--- src/rtl/avl_master_bc.sv ---
// Single-outstanding Avalon-MM master: turns level-held bus_* requests into read/write cycles.
// Optional waitrequest watchdog is enabled by defining AVL_TIMEOUT_EN.
module avl_master_bc #(
  parameter int unsigned TIMEOUT_CYCLES = 1024
) (
  input  logic        clk,
  input  logic        rst,
  // Avalon-MM side
  input  logic [31:0] avl_readdata_i,
  input  logic        avl_waitrequest_i,
  output logic [31:0] avl_address_o,
  output logic [3:0]  avl_byteenable_o,
  output logic [31:0] avl_writedata_o,
  output logic        avl_read_o,
  output logic        avl_write_o,
  // Arbiter side
  input  logic [31:0] bus_address_i,
  input  logic [31:0] bus_writedata_i,
  input  logic [3:0]  bus_byteenable_i,
  input  logic        bus_read_i,
  input  logic        bus_write_i,
  output logic [31:0] bus_readdata_o,
  output logic        bus_busy_o
);

  typedef enum logic [0:0] {StIdle, StActive} state_e;

  state_e      state_q;
  logic [31:0] avl_address_q;
  logic [3:0]  avl_byteenable_q;
  logic [31:0] avl_writedata_q;
  logic        avl_read_q;
  logic        avl_write_q;
  logic [31:0] bus_readdata_q;
  logic        req_valid;

  // Read and write together is malformed and never starts a transfer.
  assign req_valid = bus_read_i ^ bus_write_i;

`ifdef AVL_TIMEOUT_EN
  localparam int unsigned CntW = (TIMEOUT_CYCLES > 1) ? $clog2(TIMEOUT_CYCLES) : 1;
  localparam logic [CntW-1:0] TmoLast = CntW'(TIMEOUT_CYCLES - 1);
  logic [CntW-1:0] tmo_cnt_q;
`else
  logic unused_timeout;
  assign unused_timeout = ^TIMEOUT_CYCLES;
`endif

  always_ff @(posedge clk) begin
    if (rst) begin
      state_q          <= StIdle;
      avl_address_q    <= '0;
      avl_byteenable_q <= '0;
      avl_writedata_q  <= '0;
      avl_read_q       <= 1'b0;
      avl_write_q      <= 1'b0;
      bus_readdata_q   <= '0;
`ifdef AVL_TIMEOUT_EN
      tmo_cnt_q        <= '0;
`endif
    end else begin
      unique case (state_q)
        StIdle: begin
          if (req_valid) begin
            avl_address_q    <= bus_address_i;
            avl_byteenable_q <= bus_byteenable_i;
            avl_writedata_q  <= bus_writedata_i;
            avl_read_q       <= bus_read_i;
            avl_write_q      <= bus_write_i;
            state_q          <= StActive;
`ifdef AVL_TIMEOUT_EN
            tmo_cnt_q        <= '0;
`endif
          end
        end
        StActive: begin
          if (!avl_waitrequest_i) begin
            if (avl_read_q) begin
              bus_readdata_q <= avl_readdata_i;
            end
            avl_read_q  <= 1'b0;
            avl_write_q <= 1'b0;
            state_q     <= StIdle;
          end
`ifdef AVL_TIMEOUT_EN
          // Abort on the edge that would make the stall count reach TIMEOUT_CYCLES.
          else if (tmo_cnt_q == TmoLast) begin
            if (avl_read_q) begin
              bus_readdata_q <= 32'hFFFF_FFFF;
            end
            avl_read_q  <= 1'b0;
            avl_write_q <= 1'b0;
            state_q     <= StIdle;
          end else begin
            tmo_cnt_q <= tmo_cnt_q + 1'b1;
          end
`endif
        end
        default: begin
          state_q <= StIdle;
        end
      endcase
    end
  end

  assign avl_address_o    = avl_address_q;
  assign avl_byteenable_o = avl_byteenable_q;
  assign avl_writedata_o  = avl_writedata_q;
  assign avl_read_o       = avl_read_q;
  assign avl_write_o      = avl_write_q;
  assign bus_readdata_o   = bus_readdata_q;
  assign bus_busy_o       = (state_q == StActive);

endmodule

--- config.mk ---
export PLATFORM = asap7
export DESIGN_NAME = avl_master_bc
export DESIGN_NICKNAME = d
export VERILOG_FILES = /design/src/rtl/avl_master_bc.sv
export SDC_FILE = /design/constraint.sdc
export NUM_CORES = 1
export LEC_CHECK = 0
export BUFFER_PORTS_ARGS = -buffer_cell BUFx4_ASAP7_75t_R
export CELL_PAD_IN_SITES_DETAIL_PLACEMENT = 1
export CELL_PAD_IN_SITES_GLOBAL_PLACEMENT = 1
export CORE_MARGIN = 1.2
export CORE_UTILIZATION = 36
export CORNER = TC
export DETAILED_ROUTE_END_ITERATION = 10
export PLACE_DENSITY = 0.89
export SYNTH_ARGS = -nofsm -noshare
export SYNTH_HDL_FRONTEND = slang
export SYNTH_SLANG_ARGS = --single-unit
export TNS_END_PERCENT = 5
--- constraint.sdc ---
# times in ps, capacitances in fF
create_clock -name clk -period 290 [get_ports clk]
set_input_delay 29 -clock clk [delete_from_list [all_inputs] [get_ports clk]]
set_output_delay 29 -clock clk [all_outputs]
set_load 1 [all_outputs]
==> metrics.md <==
| Metric | Value |
|---|---|
| Status | completed |
| VDD IR-drop max | 3.18 mV |
| Seq/Total Area, Yosys | 50.3% |
| Die footprint | 233 um^2 |
| DR vias | 5479 |
| Post-CTS setup buffers | 0 |
| FF-to-FF path depth | 4 |
| Total global routing overflow | 0 |
| Dpl cells | 731 |
| Hpwl dp | 1.29 mm |
| Async S/R FF share, synth | 0% |
| Antenna-violating nets left | 0 |
| Root Buffer | BUFx4 |
| Die width | 15.3 um |
| Max Fclk | 3720 MHz |
| CTS clk-pin slew, worst paths | 30 ps |
| Pins Over Slew Limit | 0 |
| Skew final | 3.40 ps |
| CP arrival | 240 ps |
| Vias in the first global route | 5679 |
| Worst Hold Depth | 3 |
| Crit Reg-Reg Endpoint | bus_readdata_o[6] |
| Hold Violations, Final | 0 |
| Final std cells w/o fill | 847 |
| Synth Flop Type | DFFHQNx1 |
| Synth top cells by count | INVx1, DFFHQNx1, OA211x2 |
| Final min period | 269 ps |
| Share of layout cells above drive strength 1 | 58.6% |
| Placed Area | 81.4 um^2 |
| Max-Slew Margin vs Limit | 59.1% |
| Htree depth | 3 |
| Number of fill cells | 1157 |
| Crit start category | flip-flop |
| Setup crit start | bus_busy_o |
| Mapped Cells | 461 |
| # rows | 47 |
| Period utilization | 92.6% |
| Reg-to-Reg Start | bus_busy_o |
| Pleak | 89.4 nW |
| Synthesized flop and latch total | 103 |
| IO buf count | 207 |
| Worst Tran Pin Value | 131 ps |
| Crit path kind | flip-flop to primary output |
| Synth Net Count | 566 |
| CTS tree | built |
| Top cell type by total area after synthesis | DFFHQNx1 |
| Top-Level Pins | 208 |
| Final setup viols | 0 |
| Area growth syn-to-layout | 52.0% |
| PD cells | 11500 nW/um^2 |
| GRT Total Usage | 10.2% |
| Average wire per standard cell | 2.31 um |
| Layout Nets | 853 |
| First-pass GRT wire length | 2.98 mm |
| Post-route cell area | 90.7 um^2 |
| Initial DRC count | 161 |
| WL M2 | 642 um |
| Core footprint | 162 um^2 |
| Routed WL | 1.96 mm |
| Max FO, Critical Path | 40 |
| Clock Path Buffers | 2 |
| Top cell type's share of synthesized area | 50.3% |
| Clock Latency Late Sink | 66 ps |
| Clk sinks | 103 |
| Hold WS | 10.2 ps |
| TritonCTS buffer count | 9 |
| # diodes | 0 |
| Most area-consuming cells after synthesis | DFFHQNx1, OA211x2, AO21x1 |
| Worst Setup EP | bus_busy_o |
| Crit path depth | 3 |
| CP max stage cell | DFFHQNx2 |
| Height of the die | 15.3 um |
| Fin Setup TNS | 0 ps |
| YS warnings | 1 |
| Pin count of the biggest net entering global routing | 65 |
| Largest stage delay, worst path | 77 ps |
| Count leader, synth | INVx1 |
| Flop-to-flop setup slack | 51 ps |
| Count of different cell masters after synthesis | 16 |
| Post-synthesis cell area | 59.7 um^2 |
| M3 Wirelength | 969 um |
| Nature of the critical path endpoint | primary output |
| GP Congestion | 0.547 |
| Hold/Removal Path Class | primary input to flip-flop |
| DRC Markers | 0 |
| First-pass detailed-route iteration total | 6 |
| RSZ-0062 raised after global routing | no |
| Crit-path cells | BUFx6f -> INVx1 -> BUFx4 |
| Max-Cap Viols | 0 |
| Mean area per synthesized cell | 0.129 um^2 |
| Initial Util | 36.7% |
| Critical path's top delay family | buffers and inverters |
| Data required time of the worst path | 261 ps |
| Vias/cell | 6.47 |
| Buffers & Inverters on Critical Path | 3 |
| M4 WL post-DR | 241 um |
-- per-layer routing --
metal	GRT usage, %	vias up	share of wire, %
M7	0	-	0
M6	0	2	0
M5	3.27	2	5.3
M4	5.53	110	12
M3	21.7	362	50
M2	19.2	2907	33
M1	-	2096	-
-- registers in the layout, indices dropped and copies added, names as in the netlist --
register,cells
avl_address_o,32
avl_byteenable_o,4
avl_read_o,1
avl_write_o,1
avl_writedata_o,32
bus_busy_o,1
bus_readdata_o,32
-- tightest hold or removal path, cell delays in order --
cell and delay [ps]:
BUFx4 23, OAI21x1 10, OA211x2 31
-- area by class of cell --
cell class	instances	area (um^2)	area share (%)
clock inverter	3	0.248	0.273
sequential	103	30.0	33.1
multi-input combinational	213	21.8	24.1
inverter	105	4.61	5.08
timing repair buffer	316	29.5	32.5
clock buffer	13	1.75	1.93
tap	94	2.74	3.02
-- kinds of logic after synthesis --
family | Yosys count | synth area share, %
and+or+nand+nor | 35 | 5.23
xor gates and xnor gates | 1 | 0.269
AOI/OAI and AO/OA | 177 | 31.1
buffers and inverters | 145 | 13.1
DFF | 103 | 50.3
-- worst min path at each step --
| stage | start | to | slack (ps) |
|---|---|---|---|
| 3_3_place_gp | bus_address_i[4] | avl_address_o[4] | 72 |
| 3_5_place_dp | bus_writedata_i[9] | avl_writedata_o[9] | 72 |
| 5_1_grt | bus_write_i | avl_read_o | 5 |
| 2_1_floorplan | bus_address_i[15] | avl_address_o[15] | 48 |
| 4_1_cts | bus_write_i | avl_read_o | 8 |
| 6_report | bus_write_i | avl_read_o | 10 |
-- power breakdown --
group / total, mW / leakage [nW] / switching, mW / internal (mW)
Combinational: 0.298 / 63.7 / 0.116 / 0.182
Clock: 0.263 / 2.58 / 0.144 / 0.120
Sequential: 0.486 / 23.2 / 0.0139 / 0.472
Total: 1.05 / 89.4 / 0.273 / 0.773
-- per-stage QoR --
stage	power (mW)	utilization, %	setup slack (ps)
finish	1.05	55.9	21.4
global route	1.08	55.9	7.28
CTS	1.05	55.8	2.63
detailed placement	0.775	50.1	61.8
global placement	0.769	50.1	67.4
floorplan	0.659	-	70.9
-- layout by cell type (no fill, tap or decap) --
| master | n |
|---|---|
| AO21x1 | 71 |
| AOI21x1 | 1 |
| BUFx10 | 1 |
| BUFx2 | 101 |
| BUFx24 | 1 |
| BUFx3 | 4 |
| BUFx4 | 216 |
| BUFx4f | 1 |
| BUFx6f | 5 |
| DFFHQNx1 | 102 |
| DFFHQNx2 | 1 |
| INVx1 | 104 |
| INVx2 | 1 |
| INVx3 | 2 |
| INVx5 | 1 |
| NAND2x1 | 32 |
| NAND2x2 | 1 |
| OA211x2 | 103 |
| OA21x2 | 1 |
| OAI21x1 | 1 |
| OR2x2 | 1 |
| OR3x1 | 1 |
| XOR2x2 | 1 |
-- repair_timing --
action                     CTS  global route
hold endpoints to repair   100             0
gates resized for setup      2             2
hold buffers               100             0
setup endpoints to repair    1             1
Note: power is estimated with default switching activity, not from simulation.
